`src/rtl/mem_port_arbiter_rv_if.sv`:
```
// Bundle of fetch, load/store and memory-port signals shared by the arbiter and its users.
interface mem_port_arbiter_rv_if;
  logic        i_req;
  logic [31:0] i_addr;
  logic        i_ack;
  logic [31:0] i_data;
  logic        i_fault;

  logic        d_req;
  logic        d_write;
  logic [31:0] d_addr;
  logic [31:0] d_wdata;
  logic [1:0]  d_access;
  logic        d_sign_extend;
  logic        d_ack;
  logic [31:0] d_rdata;
  logic        d_fault;

  logic        m_req;
  logic        m_write;
  logic [31:0] m_addr;
  logic [31:0] m_wdata;
  logic [3:0]  m_byte_en;
  logic        m_ready;
  logic [31:0] m_rdata;

  // Requesters and memory: drive requests and memory responses.
  modport master (
    output i_req, i_addr, d_req, d_write, d_addr, d_wdata, d_access, d_sign_extend,
           m_ready, m_rdata,
    input  i_ack, i_data, i_fault, d_ack, d_rdata, d_fault,
           m_req, m_write, m_addr, m_wdata, m_byte_en
  );

  // Arbiter: accepts requests, owns the memory port.
  modport slave (
    input  i_req, i_addr, d_req, d_write, d_addr, d_wdata, d_access, d_sign_extend,
           m_ready, m_rdata,
    output i_ack, i_data, i_fault, d_ack, d_rdata, d_fault,
           m_req, m_write, m_addr, m_wdata, m_byte_en
  );
endinterface

```
`src/rtl/mem_port_arbiter_rv.sv`:
```
// Single memory port shared by instruction fetch and load/store, data has priority.
module mem_port_arbiter_rv #(
  parameter int unsigned TIMEOUT_CYCLES = 255
) (
  input  logic                 clk,
  input  logic                 rst_n,
  mem_port_arbiter_rv_if.slave bus
);

  localparam int unsigned CW = 16;
  localparam logic [CW-1:0] TIMEOUT = CW'(TIMEOUT_CYCLES);

  typedef enum logic [1:0] {IDLE, IBUS, DBUS, ACK} state_t;

  state_t        state_q, state_d;
  logic [CW-1:0] cnt_q, cnt_d;
  logic          m_req_q, m_req_d, m_write_q, m_write_d;
  logic [31:0]   m_addr_q, m_addr_d, m_wdata_q, m_wdata_d;
  logic [3:0]    m_byte_en_q, m_byte_en_d;
  logic          i_ack_q, i_ack_d, i_fault_q, i_fault_d;
  logic [31:0]   i_data_q, i_data_d;
  logic          d_ack_q, d_ack_d, d_fault_q, d_fault_d;
  logic [31:0]   d_rdata_q, d_rdata_d;
  logic [1:0]    lane_q, lane_d, acc_q, acc_d;
  logic          sx_q, sx_d, wr_q, wr_d;

  logic          d_misaligned_c;
  logic [3:0]    d_byte_en_c;
  logic [31:0]   d_wdata_c;
  logic [31:0]   load_c;
  logic [7:0]    load_byte_c;
  logic [15:0]   load_half_c;
  logic [CW-1:0] cnt_inc_c;

  // Alignment check and lane/replication for the pending data request.
  always_comb begin
    d_misaligned_c = 1'b0;
    d_byte_en_c    = 4'b1111;
    d_wdata_c      = bus.d_wdata;
    case (bus.d_access)
      2'd0: begin
        d_byte_en_c = 4'(4'b0001 << bus.d_addr[1:0]);
        d_wdata_c   = {4{bus.d_wdata[7:0]}};
      end
      2'd1: begin
        d_misaligned_c = bus.d_addr[0];
        d_byte_en_c    = bus.d_addr[1] ? 4'b1100 : 4'b0011;
        d_wdata_c      = {2{bus.d_wdata[15:0]}};
      end
      2'd2:    d_misaligned_c = |bus.d_addr[1:0];
      default: d_misaligned_c = 1'b1;
    endcase
  end

  // Lane selection and sign/zero extension of returned load data.
  always_comb begin
    case (lane_q)
      2'd0:    load_byte_c = bus.m_rdata[7:0];
      2'd1:    load_byte_c = bus.m_rdata[15:8];
      2'd2:    load_byte_c = bus.m_rdata[23:16];
      default: load_byte_c = bus.m_rdata[31:24];
    endcase
    load_half_c = lane_q[1] ? bus.m_rdata[31:16] : bus.m_rdata[15:0];
    case (acc_q)
      2'd0:    load_c = {{24{sx_q & load_byte_c[7]}}, load_byte_c};
      2'd1:    load_c = {{16{sx_q & load_half_c[15]}}, load_half_c};
      default: load_c = bus.m_rdata;
    endcase
  end

  assign cnt_inc_c = cnt_q + CW'(1);

  // Next-state and registered-output logic.
  always_comb begin
    state_d     = state_q;
    cnt_d       = cnt_q;
    m_req_d     = m_req_q;
    m_write_d   = m_write_q;
    m_addr_d    = m_addr_q;
    m_wdata_d   = m_wdata_q;
    m_byte_en_d = m_byte_en_q;
    i_ack_d     = i_ack_q;
    i_data_d    = i_data_q;
    i_fault_d   = i_fault_q;
    d_ack_d     = d_ack_q;
    d_rdata_d   = d_rdata_q;
    d_fault_d   = d_fault_q;
    lane_d      = lane_q;
    acc_d       = acc_q;
    sx_d        = sx_q;
    wr_d        = wr_q;
    case (state_q)
      IDLE: begin
        if (bus.d_req) begin
          if (d_misaligned_c) begin
            state_d   = ACK;
            d_ack_d   = 1'b1;
            d_fault_d = 1'b1;
            d_rdata_d = 32'h0;
          end else begin
            state_d     = DBUS;
            cnt_d       = '0;
            m_req_d     = 1'b1;
            m_write_d   = bus.d_write;
            m_addr_d    = {bus.d_addr[31:2], 2'b00};
            m_wdata_d   = d_wdata_c;
            m_byte_en_d = d_byte_en_c;
            lane_d      = bus.d_addr[1:0];
            acc_d       = bus.d_access;
            sx_d        = bus.d_sign_extend;
            wr_d        = bus.d_write;
          end
        end else if (bus.i_req) begin
          if (bus.i_addr[1:0] != 2'b00) begin
            state_d   = ACK;
            i_ack_d   = 1'b1;
            i_fault_d = 1'b1;
            i_data_d  = 32'h0;
          end else begin
            state_d     = IBUS;
            cnt_d       = '0;
            m_req_d     = 1'b1;
            m_write_d   = 1'b0;
            m_addr_d    = {bus.i_addr[31:2], 2'b00};
            m_wdata_d   = 32'h0;
            m_byte_en_d = 4'b1111;
          end
        end
      end
      IBUS, DBUS: begin
        if (bus.m_ready) begin
          state_d     = ACK;
          m_req_d     = 1'b0;
          m_write_d   = 1'b0;
          m_byte_en_d = 4'b0000;
          if (state_q == DBUS) begin
            d_ack_d   = 1'b1;
            d_fault_d = 1'b0;
            d_rdata_d = wr_q ? 32'h0 : load_c;
          end else begin
            i_ack_d   = 1'b1;
            i_fault_d = 1'b0;
            i_data_d  = bus.m_rdata;
          end
        end else begin
          cnt_d = cnt_inc_c;
          if ((TIMEOUT != '0) && (cnt_inc_c == TIMEOUT)) begin
            state_d     = ACK;
            m_req_d     = 1'b0;
            m_write_d   = 1'b0;
            m_byte_en_d = 4'b0000;
            if (state_q == DBUS) begin
              d_ack_d   = 1'b1;
              d_fault_d = 1'b1;
              d_rdata_d = 32'h0;
            end else begin
              i_ack_d   = 1'b1;
              i_fault_d = 1'b1;
              i_data_d  = 32'h0;
            end
          end
        end
      end
      ACK: begin
        state_d = IDLE;
        i_ack_d = 1'b0;
        d_ack_d = 1'b0;
      end
      default: state_d = IDLE;
    endcase
  end

  // State and output registers.
  always_ff @(posedge clk or negedge rst_n) begin
    if (!rst_n) begin
      state_q     <= IDLE;
      cnt_q       <= '0;
      m_req_q     <= 1'b0;
      m_write_q   <= 1'b0;
      m_addr_q    <= 32'h0;
      m_wdata_q   <= 32'h0;
      m_byte_en_q <= 4'b0000;
      i_ack_q     <= 1'b0;
      i_data_q    <= 32'h0;
      i_fault_q   <= 1'b0;
      d_ack_q     <= 1'b0;
      d_rdata_q   <= 32'h0;
      d_fault_q   <= 1'b0;
      lane_q      <= 2'b00;
      acc_q       <= 2'b00;
      sx_q        <= 1'b0;
      wr_q        <= 1'b0;
    end else begin
      state_q     <= state_d;
      cnt_q       <= cnt_d;
      m_req_q     <= m_req_d;
      m_write_q   <= m_write_d;
      m_addr_q    <= m_addr_d;
      m_wdata_q   <= m_wdata_d;
      m_byte_en_q <= m_byte_en_d;
      i_ack_q     <= i_ack_d;
      i_data_q    <= i_data_d;
      i_fault_q   <= i_fault_d;
      d_ack_q     <= d_ack_d;
      d_rdata_q   <= d_rdata_d;
      d_fault_q   <= d_fault_d;
      lane_q      <= lane_d;
      acc_q       <= acc_d;
      sx_q        <= sx_d;
      wr_q        <= wr_d;
    end
  end

  assign bus.m_req     = m_req_q;
  assign bus.m_write   = m_write_q;
  assign bus.m_addr    = m_addr_q;
  assign bus.m_wdata   = m_wdata_q;
  assign bus.m_byte_en = m_byte_en_q;
  assign bus.i_ack     = i_ack_q;
  assign bus.i_data    = i_data_q;
  assign bus.i_fault   = i_fault_q;
  assign bus.d_ack     = d_ack_q;
  assign bus.d_rdata   = d_rdata_q;
  assign bus.d_fault   = d_fault_q;

endmodule

```
`src/flat_wrapper.sv`:
```
// flat-port wrapper written by rule: the top's interface ports become plain ports
module mem_port_arbiter_rv_flat 
#(
  parameter int unsigned TIMEOUT_CYCLES = 255
)
  (clk, rst_n, bus_i_req, bus_i_addr, bus_d_req, bus_d_write, bus_d_addr, bus_d_wdata, bus_d_access, bus_d_sign_extend, bus_m_ready, bus_m_rdata, bus_i_ack, bus_i_data, bus_i_fault, bus_d_ack, bus_d_rdata, bus_d_fault, bus_m_req, bus_m_write, bus_m_addr, bus_m_wdata, bus_m_byte_en);
  mem_port_arbiter_rv_if bus_i ();
  input  logic clk;
  input  logic rst_n;
  input wire logic [$bits(bus_i.i_req)-1:0] bus_i_req;
  input wire logic [$bits(bus_i.i_addr)-1:0] bus_i_addr;
  input wire logic [$bits(bus_i.d_req)-1:0] bus_d_req;
  input wire logic [$bits(bus_i.d_write)-1:0] bus_d_write;
  input wire logic [$bits(bus_i.d_addr)-1:0] bus_d_addr;
  input wire logic [$bits(bus_i.d_wdata)-1:0] bus_d_wdata;
  input wire logic [$bits(bus_i.d_access)-1:0] bus_d_access;
  input wire logic [$bits(bus_i.d_sign_extend)-1:0] bus_d_sign_extend;
  input wire logic [$bits(bus_i.m_ready)-1:0] bus_m_ready;
  input wire logic [$bits(bus_i.m_rdata)-1:0] bus_m_rdata;
  output wire logic [$bits(bus_i.i_ack)-1:0] bus_i_ack;
  output wire logic [$bits(bus_i.i_data)-1:0] bus_i_data;
  output wire logic [$bits(bus_i.i_fault)-1:0] bus_i_fault;
  output wire logic [$bits(bus_i.d_ack)-1:0] bus_d_ack;
  output wire logic [$bits(bus_i.d_rdata)-1:0] bus_d_rdata;
  output wire logic [$bits(bus_i.d_fault)-1:0] bus_d_fault;
  output wire logic [$bits(bus_i.m_req)-1:0] bus_m_req;
  output wire logic [$bits(bus_i.m_write)-1:0] bus_m_write;
  output wire logic [$bits(bus_i.m_addr)-1:0] bus_m_addr;
  output wire logic [$bits(bus_i.m_wdata)-1:0] bus_m_wdata;
  output wire logic [$bits(bus_i.m_byte_en)-1:0] bus_m_byte_en;
  assign bus_i.i_req = bus_i_req;
  assign bus_i.i_addr = bus_i_addr;
  assign bus_i.d_req = bus_d_req;
  assign bus_i.d_write = bus_d_write;
  assign bus_i.d_addr = bus_d_addr;
  assign bus_i.d_wdata = bus_d_wdata;
  assign bus_i.d_access = bus_d_access;
  assign bus_i.d_sign_extend = bus_d_sign_extend;
  assign bus_i.m_ready = bus_m_ready;
  assign bus_i.m_rdata = bus_m_rdata;
  assign bus_i_ack = bus_i.i_ack;
  assign bus_i_data = bus_i.i_data;
  assign bus_i_fault = bus_i.i_fault;
  assign bus_d_ack = bus_i.d_ack;
  assign bus_d_rdata = bus_i.d_rdata;
  assign bus_d_fault = bus_i.d_fault;
  assign bus_m_req = bus_i.m_req;
  assign bus_m_write = bus_i.m_write;
  assign bus_m_addr = bus_i.m_addr;
  assign bus_m_wdata = bus_i.m_wdata;
  assign bus_m_byte_en = bus_i.m_byte_en;
  mem_port_arbiter_rv #(.TIMEOUT_CYCLES(TIMEOUT_CYCLES)) u_core (.clk(clk), .rst_n(rst_n), .bus(bus_i));
endmodule
```
`config.mk`:
```
export PLATFORM = asap7
export DESIGN_NAME = mem_port_arbiter_rv_flat
export DESIGN_NICKNAME = d
export VERILOG_FILES = /design/src/rtl/mem_port_arbiter_rv_if.sv /design/src/rtl/mem_port_arbiter_rv.sv /design/src/flat_wrapper.sv
export SDC_FILE = /design/constraint.sdc
export NUM_CORES = 1
export LEC_CHECK = 0
export BUFFER_PORTS_ARGS = -buffer_cell BUFx4_ASAP7_75t_R
export CORE_ASPECT_RATIO = 0.7
export CORE_UTILIZATION = 28
export CORNER = WC
export CTS_CLUSTER_SIZE = 40
export DETAILED_ROUTE_END_ITERATION = 8
export PLACE_DENSITY = 0.52
export SLEW_MARGIN = 20
export SYNTH_ARGS = -nofsm -noshare
export SYNTH_HDL_FRONTEND = slang
export SYNTH_SLANG_ARGS = --single-unit
```
`constraint.sdc`:
```
# times in ps, capacitances in fF
create_clock -name clk -period 1520 [get_ports clk]
set_input_delay 456 -clock clk [delete_from_list [all_inputs] [get_ports clk]]
set_output_delay 456 -clock clk [all_outputs]
set_load 10 [all_outputs]
```
==> results.cfg, run 1 <==
[worst_setup_path]
critPathBufInv = 3
rrSetupSlack_ps = 749
cp_cell_sequence = BUFx4 > OA21x2 > OAI21x1 > OAI21x1 > BUFx2 > NAND2x1 > BUFx2 > OA33x2 > AND4x1
critPathArrivalTime_ps = 1030
crit_cells = 9
crit_slowest_cell = BUFx2
worstSetupStartpointType = input port
worst-r2r-cell-count = 6
cpPeakStageDelay_ps = 104
cp.required_ps = 1593
critical_path_class = in2reg
cp_max_fo = 32
end_kind = flip-flop
crit_family = buffers and inverters

[synth]
synth_area_leader_cell = DFFASRHQNx1
ys_seq_area_frac = 0.422
synth_area_per_cell_um2 = 0.129
synthTopCellsByArea = DFFASRHQNx1, AO21x1, INVx1
synth_cells = 1114
synth_top_area_share = 0.422
syn-cell-area_um2 = 144
ys_warn_count = 1
synth-seq-cells = 160
synthDistinctLibCells = 36
synth-main-ff-cell = DFFASRHQNx1
async_flop_share = 1.00

[grt]
grt_util_all_layers = 0.0860
grt_first_pass_wirelength_um = 6490
grt_overflow = 0
grt_pass1_vias = 10700
grt_max_degree = 72

[clock_network]
clockBufferDepth = 2
h-tree-depth = 4
clkTransAtPathRegs_ps = 22
clock_latency_ps = 118
cts_setup_buffers = 0
cts_root_buf = BUFx8
cts_tree = done
cts_hold_buf = 0
cts_buffers = 17
clock_sinks = 160
cts-resized-gates = 0

[drt]
drt.antenna.violating_nets = 0
wl_per_cell_um = 2.69
drc = 0
dr_total_vias = 12000
vias_per_cell = 7.35
first_iter_violations = 286
dr.pass1.iters = 4
drt-total-wl_um = 4400

[die]
core_um2 = 504
initial_core_util = 0.285
std_cell_rows = 69
ios = 275
die_x_um = 29.1
dieArea_um2 = 609
die-height_um = 21.0

[pwr]
total_power_w = 0.000723
power_density_nw_per_um2 = 3920
p_leak_nw = 1990
vdd_drop_max_uv = 1030

[place]
gp_congestion = 0.571
dp_cells = 1600
dp_hpwl_um = 3280
port_buffers = 272

[timing]
rsz0062_at_grt = no
setup_viol_count_final = 0
slew_viol_final = 0
fin_crit_sh = 0.629
tns_ps = 0
max_slew_margin = 0.258
fmax_ghz = 1.05
skew_ps = 9.94
min_period_ps = 956
hold_viol_final = 0
worst_slew_pin_slew_ps = 237

[final_layout]
num_antenna_cells = 0
fin_cells = 1636
layout-drive-gt1-share = 0.342
fin_nets = 1587
nFillCells = 2547
syn2layout_area_growth_pct = 28.4

[hold_path]
min_path_type = reg2reg
hold_depth = 1

[job]
drv_cap = 0

[status]
outcome = complete, no violations
[layout make-up]
| type | instances | area [um^2] | area share |
|---|---|---|---|
| multi-input cells | 631 | 64.4 | 0.349 |
| flip-flops and latches | 160 | 60.7 | 0.329 |
| inverters | 187 | 8.21 | 0.0445 |
| clock buffers | 17 | 5.31 | 0.0288 |
| clock inverters | 15 | 3.82 | 0.0207 |
| repair buffers | 291 | 30.0 | 0.163 |
| well taps | 173 | 5.04 | 0.0273 |
| tie cells | 162 | 7.09 | 0.0384 |
[through the flow]
stage                     setup slack (ps)  hold WS [ps]  utilization  cell area, um^2
final                                  564          82.5        0.366              185
after detailed placement               462          83.6        0.346              174
after floorplan                        663          79.1            -              151
after CTS                              577          83.5        0.364              184
after global routing                   552          85.3        0.366              185
after global placement                 473          83.0        0.346              174
[sequential cells by signal, summed over array words and instances (netlist names)]
name,count
u_core.state_q,2
u_core.lane_q,2
u_core.bus.m_write,1
u_core.cnt_q,16
u_core.wr_q,1
u_core.bus.i_ack,1
u_core.bus.d_fault,1
u_core.bus.d_rdata,32
u_core.bus.m_byte_en,4
u_core.sx_q,1
u_core.acc_q,2
u_core.bus.i_data,32
u_core.bus.m_wdata,32
u_core.bus.m_req,1
u_core.bus.d_ack,1
u_core.bus.m_addr,30
u_core.bus.i_fault,1
[worst paths after layout]
| check | start | to |
|---|---|---|
| setup / recovery | bus_d_access[1] | u_core.bus.d_rdata[21]$_DFFE_PN0P_ |
| hold / removal | u_core.wr_q$_DFFE_PN0P_ | u_core.wr_q$_DFFE_PN0P_ |
| setup reg to reg | u_core.state_q[1]$_DFFE_PN0P_ | u_core.bus.d_rdata[10]$_DFFE_PN0P_ |
| hold reg to reg | u_core.wr_q$_DFFE_PN0P_ | u_core.wr_q$_DFFE_PN0P_ |
| max in group asynchronous | rst_n | u_core.bus.d_rdata[26]$_DFFE_PN0P_ |
| min in group asynchronous | rst_n | u_core.bus.m_wdata[20]$_DFFE_PN0P_ |
[cells in the final DEF (no fill, tap or decap), types with 7 or more instances in the layout]
master	instances
AO21x1	142
DFFASRHQNx1	160
AO32x1	52
INVx1	186
BUFx2	11
AND2x2	49
OA211x2	32
OA33x2	16
BUFx16f	18
OA21x2	37
OAI21x1	16
AO222x2	7
BUFx4	271
AO22x1	17
AOI21x1	33
AND3x1	54
AND4x1	17
OR2x2	28
OR4x1	27
NOR2x1	7
AND5x1	10
TIEHIx1	160
OR3x1	11
NAND2x1	55
[cell usage after synthesis (all sizes together) (2+ instances only)]
master       n
AND4        17
AO22        17
OAI21       16
OA211       32
BUF        134
AND5        10
OR5          2
OR2         28
OA33        16
OAI22        2
DFFASRHQN  160
AOI211       6
NAND2       55
AOI21       33
INV        187
AO32        52
OR4         28
OA21        37
OR3         11
AND3        54
AND2        49
NOR2         7
XOR2         3
AO21       143
AO222        7
[worst register-to-register path, stage by stage, from the launching register on]
cell and delay [ps]:
DFFASRHQNx1 141, XOR2x2 98, AND2x2 84, BUFx2 142, AO32x1 106, AO211x2 99
AO32x1 66
[logic make-up (layout without fill, tap and decap cells)]
logic type | Yosys count | in the layout | share of synthesized area
other | 2 | 162 | 0.000609
buffers and inverters | 321 | 510 | 0.130
DFF | 160 | 160 | 0.422
xor gates and xnor gates | 3 | 3 | 0.00335
and+or+nand+nor | 262 | 262 | 0.167
AOI/OAI and AO/OA | 366 | 366 | 0.278
[where the power goes]
group	internal (W)	switching [W]	total [W]	leakage [nW]
Sequential	0.000148	0.0000245	0.000173	353
Clock	0.0000655	0.0000524	0.000118	151
Combinational	0.000158	0.000272	0.000432	1490
[metal layers]
metal  track usage  wire [um]
M2           0.209       1830
M3           0.151       1900
M4          0.0386        442
M5          0.0262        223
M6               0          0
M7               0          0
Note: power is estimated with default switching activity, not from simulation.
==> run 2: changes to the inputs <==
--- a/config.mk
+++ b/config.mk
@@ -11,7 +11,7 @@
 export CORNER = WC
 export CTS_CLUSTER_SIZE = 40
 export DETAILED_ROUTE_END_ITERATION = 8
-export PLACE_DENSITY = 0.52
+export PLACE_DENSITY = 0.53
 export SLEW_MARGIN = 20
 export SYNTH_ARGS = -nofsm -noshare
 export SYNTH_HDL_FRONTEND = slang
==> constraint.sdc (replaced) <==
# times in ps, capacitances in fF
create_clock -name clk -period 835 [get_ports clk]
set_input_delay 250.5 -clock clk [delete_from_list [all_inputs] [get_ports clk]]
set_output_delay 250.5 -clock clk [all_outputs]
set_load 10 [all_outputs]
==> run 2 against run 1 <==
Effect of this change: routed wire length down 0.25%; total power up 83%; cell area rose by 0.72%; critical endpoint is now u_core.bus.i_data[5]$_DFFE_PN0P_.
==> results.cfg, run 2 (synthesis results as in run 1) <==
[worst_setup_path]
crit_family = simple AND/OR/NAND/NOR gates
end_kind = flip-flop
critPathBufInv = 0
cp_cell_sequence = OR5x1 > OR3x1 > OR4x1 > AO221x1 > OR4x2 > AO32x1
critPathArrivalTime_ps = 774
cpPeakStageDelay_ps = 128
crit_slowest_cell = OR4x2
worstSetupStartpointType = flip-flop
critical_path_class = reg2reg
cp.required_ps = 939
cp_max_fo = 32
rrSetupSlack_ps = 165

[drt]
vias_per_cell = 7.45
drc = 0
drt.antenna.violating_nets = 0
wl_per_cell_um = 2.66
dr_total_vias = 12300
first_iter_violations = 268
dr.pass1.iters = 4
drt-total-wl_um = 4390

[clock_network]
cts_buffers = 17
cts-resized-gates = 0
clock_latency_ps = 117
cts_hold_buf = 0
cts_root_buf = BUFx8
clockBufferDepth = 2
clkTransAtPathRegs_ps = 23
clock_sinks = 160
cts_setup_buffers = 0
cts_tree = done
h-tree-depth = 4

[place]
dp_hpwl_um = 3290
port_buffers = 272
gp_congestion = 0.579

[die]
core_um2 = 504
initial_core_util = 0.285
ios = 275
std_cell_rows = 69
dieArea_um2 = 609
die_x_um = 29.1
die-height_um = 21.0

[timing]
min_period_ps = 670
tns_ps = 0
hold_viol_final = 0
max_slew_margin = 0.305
rsz0062_at_grt = no
worst_slew_pin_slew_ps = 222
fin_crit_sh = 0.803
slew_viol_final = 0
setup_viol_count_final = 0
fmax_ghz = 1.49
skew_ps = 9.56

[grt]
grt_first_pass_wirelength_um = 6420
grt_pass1_vias = 10700
grt_overflow = 0
grt_max_degree = 83
grt_util_all_layers = 0.0851

[final_layout]
nFillCells = 2502
layout-drive-gt1-share = 0.349
post-route-util = 0.369
final-seq-area_um2 = 60.7
layout_common_cells = BUFx4, INVx1, DFFASRHQNx1, TIEHIx1, AO21x1
multi_input_area_um2 = 64.4
final_common_cell = BUFx4
fin_nets = 1603
syn2layout_area_growth_pct = 29.3
num_antenna_cells = 0

[pwr]
vdd_drop_max_uv = 2340
power_density_nw_per_um2 = 7100
p_leak_nw = 2020

[job]
drv_cap = 0

[hold_path]
min_path_type = reg2reg

[status]
outcome = complete, no violations
## run 2: cell types whose count changed in the layout (fill, tap and decap cells not counted), moves of 2 or more
cell    delta
BUFx10     -2
BUFx6f     +5
BUFx5      +2
INVx8      +2
BUFx2     +10
## run 2: cell type report
| cell class | instances | share of cell area |
|---|---|---|
| multi-input combinational | 631 | 0.346 |
| tie | 162 | 0.0381 |
| sequential | 160 | 0.326 |
| clock inverter | 14 | 0.0192 |
| clock buffer | 18 | 0.0295 |
| timing repair buffer | 307 | 0.169 |
| inverter | 187 | 0.0442 |
| tap | 173 | 0.0271 |
## run 2: metal layers
layer  wire length (um)  GRT usage  vias up
M7                    0          0        -
M6                    0          0        0
M5                  253     0.0312        2
M4                  385     0.0281      264
M3                 1880      0.147      863
M2                 1870      0.214     6818
M1                    -          -     4367
## run 2: final timing paths
path	from	to	cells past startpoint
max	u_core.cnt_q[3]$_DFFE_PN0P_	u_core.bus.i_data[5]$_DFFE_PN0P_	6
min in group asynchronous	rst_n	u_core.bus.m_wdata[16]$_DFFE_PN0P_	1
min	u_core.bus.m_byte_en[0]$_DFFE_PN0P_	u_core.bus.m_byte_en[0]$_DFFE_PN0P_	1
max in group asynchronous	rst_n	u_core.bus.i_data[1]$_DFFE_PN0P_	3
min reg2reg	u_core.bus.m_byte_en[0]$_DFFE_PN0P_	u_core.bus.m_byte_en[0]$_DFFE_PN0P_	1
max reg2reg	u_core.cnt_q[3]$_DFFE_PN0P_	u_core.bus.i_data[5]$_DFFE_PN0P_	6
## run 2: metrics by stage
step	hold slack, ps	setup WS [ps]	power (W)	cells	area, um^2
floorplan	79.1	184	0.000953	1274	151
global placement	82.7	104	0.00110	1616	176
detailed placement	82.7	101	0.00111	1616	176
CTS	82.5	175	0.00132	1648	185
global route	83.8	148	0.00136	1652	186
finish	82.0	165	0.00132	1652	186
## run 2: power by group
part	switching, W	internal, W
clock network	0.0000953	0.000122
registers	0.0000411	0.000269
logic	0.000498	0.000292
## run 2: worst register-to-register path, stage delays in order (launching register included)
cell and delay [ps]:
DFFASRHQNx1 118, OR5x1 109, OR3x1 81, OR4x1 80, AO221x1 56, OR4x2 128, AO32x1 85
==> run 3: changes to the inputs <==
--- a/config.mk
+++ b/config.mk
@@ -5,6 +5,7 @@
 export SDC_FILE = /design/constraint.sdc
 export NUM_CORES = 1
 export LEC_CHECK = 0
+export ABC_AREA = 1
 export BUFFER_PORTS_ARGS = -buffer_cell BUFx4_ASAP7_75t_R
 export CORE_ASPECT_RATIO = 0.7
 export CORE_UTILIZATION = 28
==> constraint.sdc (replaced) <==
# times in ps, capacitances in fF
create_clock -name clk -period 600 [get_ports clk]
set_input_delay 180 -clock clk [delete_from_list [all_inputs] [get_ports clk]]
set_output_delay 180 -clock clk [all_outputs]
set_load 10 [all_outputs]
==> run 3 against run 2 <==
Effect of this change: worst hold slack got worse by 12 ps; die area rose by 7.7%; utilization fell by 0.16 points; sequential share of layout area down 2.4 points; clock skew is 0.98 ps lower; combinational power increased by 37%; sequential cell count did not move; critical endpoint is now u_core.bus.i_data[19]$_DFFE_PN0P_.
==> results.cfg, run 3 <==
[status]
outcome = complete, no violations

[clock_network]
cts_hold_buf = 0
clkTransAtPathRegs_ps = 19
cts_tree = done
h-tree-depth = 4
clockBufferDepth = 2
clock_sinks = 160
cts_buffers = 17
cts_root_buf = BUFx8
clock_latency_ps = 116

[timing]
fmax_ghz = 1.73
worst_slew_pin_slew_ps = 225
rsz0062_at_grt = yes
min_period_ps = 579
max_slew_margin = 0.297
setup_viol_count_final = 0
tns_ps = 0
hold_viol_final = 0
slew_viol_final = 0
hold_ws_ps = 69.9
skew_ps = 8.58
fin_crit_sh = 0.966

[synth]
async_flop_share = 1.00
synth-seq-cells = 160
ys_seq_area_frac = 0.389
synth_area_leader_cell = DFFASRHQNx1
synth.most_common_cell = INVx1
ys_warn_count = 1
yosys-top-cells-count = INVx1, DFFASRHQNx1, AO21x1
synth_cells = 1187
syn-cell-area_um2 = 156
synthDistinctLibCells = 30
synthTopCellsByArea = DFFASRHQNx1, NAND2x2, AO21x1
synth_top_area_share = 0.389
synth-main-ff-cell = DFFASRHQNx1
synth_area_per_cell_um2 = 0.131

[worst_setup_path]
cp.required_ps = 679
critical_path_class = reg2reg
cp_max_fo = 24
end_kind = flip-flop
worstSetupStartpointType = flip-flop
critPathArrivalTime_ps = 658

[drt]
dr.pass1.iters = 3
drt-total-wl_um = 4280
wl_per_cell_um = 2.37
first_iter_violations = 208
vias_per_cell = 6.64
drc = 0
dr_total_vias = 12000
drt.antenna.violating_nets = 0

[final_layout]
final-seq-area_um2 = 60.7
final_common_cell = BUFx4
multi_input_area_um2 = 78.4
fin_area_um2 = 201
syn2layout_area_growth_pct = 29.0
num_antenna_cells = 0
layout-drive-gt1-share = 0.357
layout_common_cells = BUFx4, INVx1, DFFASRHQNx1, TIEHIx1, AO21x1
fin_nets = 1747
nFillCells = 2771

[pwr]
total_power_w = 0.00175
vdd_drop_max_uv = 3040
power_density_nw_per_um2 = 8730
p_leak_nw = 2290

[grt]
grt_first_pass_wirelength_um = 6450
grt_util_all_layers = 0.0794
grt_pass1_vias = 11200
grt_overflow = 0
grt_max_degree = 46

[die]
die-height_um = 21.7
die_x_um = 30.2
initial_core_util = 0.285
dieArea_um2 = 656
ios = 275
std_cell_rows = 72
core_um2 = 547

[place]
gp_congestion = 0.553
post_dp_cell_area_um2 = 193
port_buffers = 272
dp_hpwl_um = 3390

[job]
drv_cap = 0

[hold_path]
min_path_type = in2async
[run 3: cell types whose count changed in the layout (fill, tap and decap cells not counted), sizes merged, moves of 27 or more]
cell,previous run,this run
AND3,54,92
AO21,143,109
AO32,52,7
INV,192,222
NAND2,55,186
NAND3,0,42
NOR2,7,41
OAI21,16,63
OR2,28,1
OR4,28,0
[run 3: timing repair]
item                                    CTS  global route
endpoints found under the setup margin    0            65
resized for setup                         0             8
setup buffers                             0             4
[run 3: cells by family (layout without fill, tap and decap cells)]
group | Yosys count | after routing | synth area share
xor gates and xnor gates | 1 | 1 | 0.00103
and+or+nand+nor | 439 | 439 | 0.307
buffers and inverters | 297 | 573 | 0.107
other | 2 | 162 | 0.000562
DFF | 160 | 160 | 0.389
AOI/OAI and AO/OA | 288 | 288 | 0.195
[run 3: final cells by class]
type | count | share of cell area
well taps | 181 | 0.0263
multi-input cells | 728 | 0.390
clock buffers | 24 | 0.0316
flip-flops and latches | 160 | 0.302
clock inverters | 8 | 0.00312
inverters | 214 | 0.0473
tie cells | 162 | 0.0353
repair buffers | 327 | 0.164
[run 3: power by group]
group / internal (W) / leakage (nW) / switching [W]
clock network: 0.000179 / 145 / 0.000109
logic: 0.000365 / 1810 / 0.000717
registers: 0.000339 / 330 / 0.0000420
[run 3: final timing paths]
kind                                         startpoint                                 to  slack, ps  cells past startpoint
setup / recovery            u_core.cnt_q[8]$_DFFE_PN0P_  u_core.bus.i_data[19]$_DFFE_PN0P_         21                     13
hold / removal                                    rst_n  u_core.bus.i_data[19]$_DFFE_PN0P_         70                      1
setup reg to reg            u_core.cnt_q[8]$_DFFE_PN0P_  u_core.bus.i_data[19]$_DFFE_PN0P_         21                     13
hold reg to reg            u_core.bus.i_ack$_DFFE_PN0P_       u_core.bus.i_ack$_DFFE_PN0P_         83                      1
max in group asynchronous                         rst_n  u_core.bus.d_rdata[0]$_DFFE_PN0P_        370                      2
min in group clk           u_core.bus.i_ack$_DFFE_PN0P_       u_core.bus.i_ack$_DFFE_PN0P_         83                      1
[run 3: worst max-delay path: stages, from the launching register on]
cell         delay (ps)
DFFASRHQNx1         103
NOR2x2               42
NAND2x2              38
NOR2x1               35
INVx1                31
NOR2x1               33
NOR2x1               28
NOR2x1               21
NAND2x1              28
NOR2x2               28
OAI21x1              34
BUFx10               57
OAI21x1              27
NAND2x2              27
[run 3: metal layers]
| layer | track usage | routed length, um | vias up |
|---|---|---|---|
| M7 | 0 | 0 | - |
| M6 | 0 | 0 | 2 |
| M5 | 0.0253 | 204 | 2 |
| M4 | 0.0314 | 387 | 200 |
| M3 | 0.146 | 1940 | 680 |
| M2 | 0.189 | 1750 | 6652 |
| M1 | - | - | 4449 |
[run 3: metrics by stage]
stage / utilization / setup WS, ps / instances
2_1_floorplan: - / 16.6 / 1347
3_3_place_gp: 0.353 / 18.5 / 1768
3_5_place_dp: 0.353 / 15.8 / 1768
4_1_cts: 0.366 / 9.77 / 1800
5_1_grt: 0.367 / -2.15 / 1804
6_report: 0.367 / 20.7 / 1804
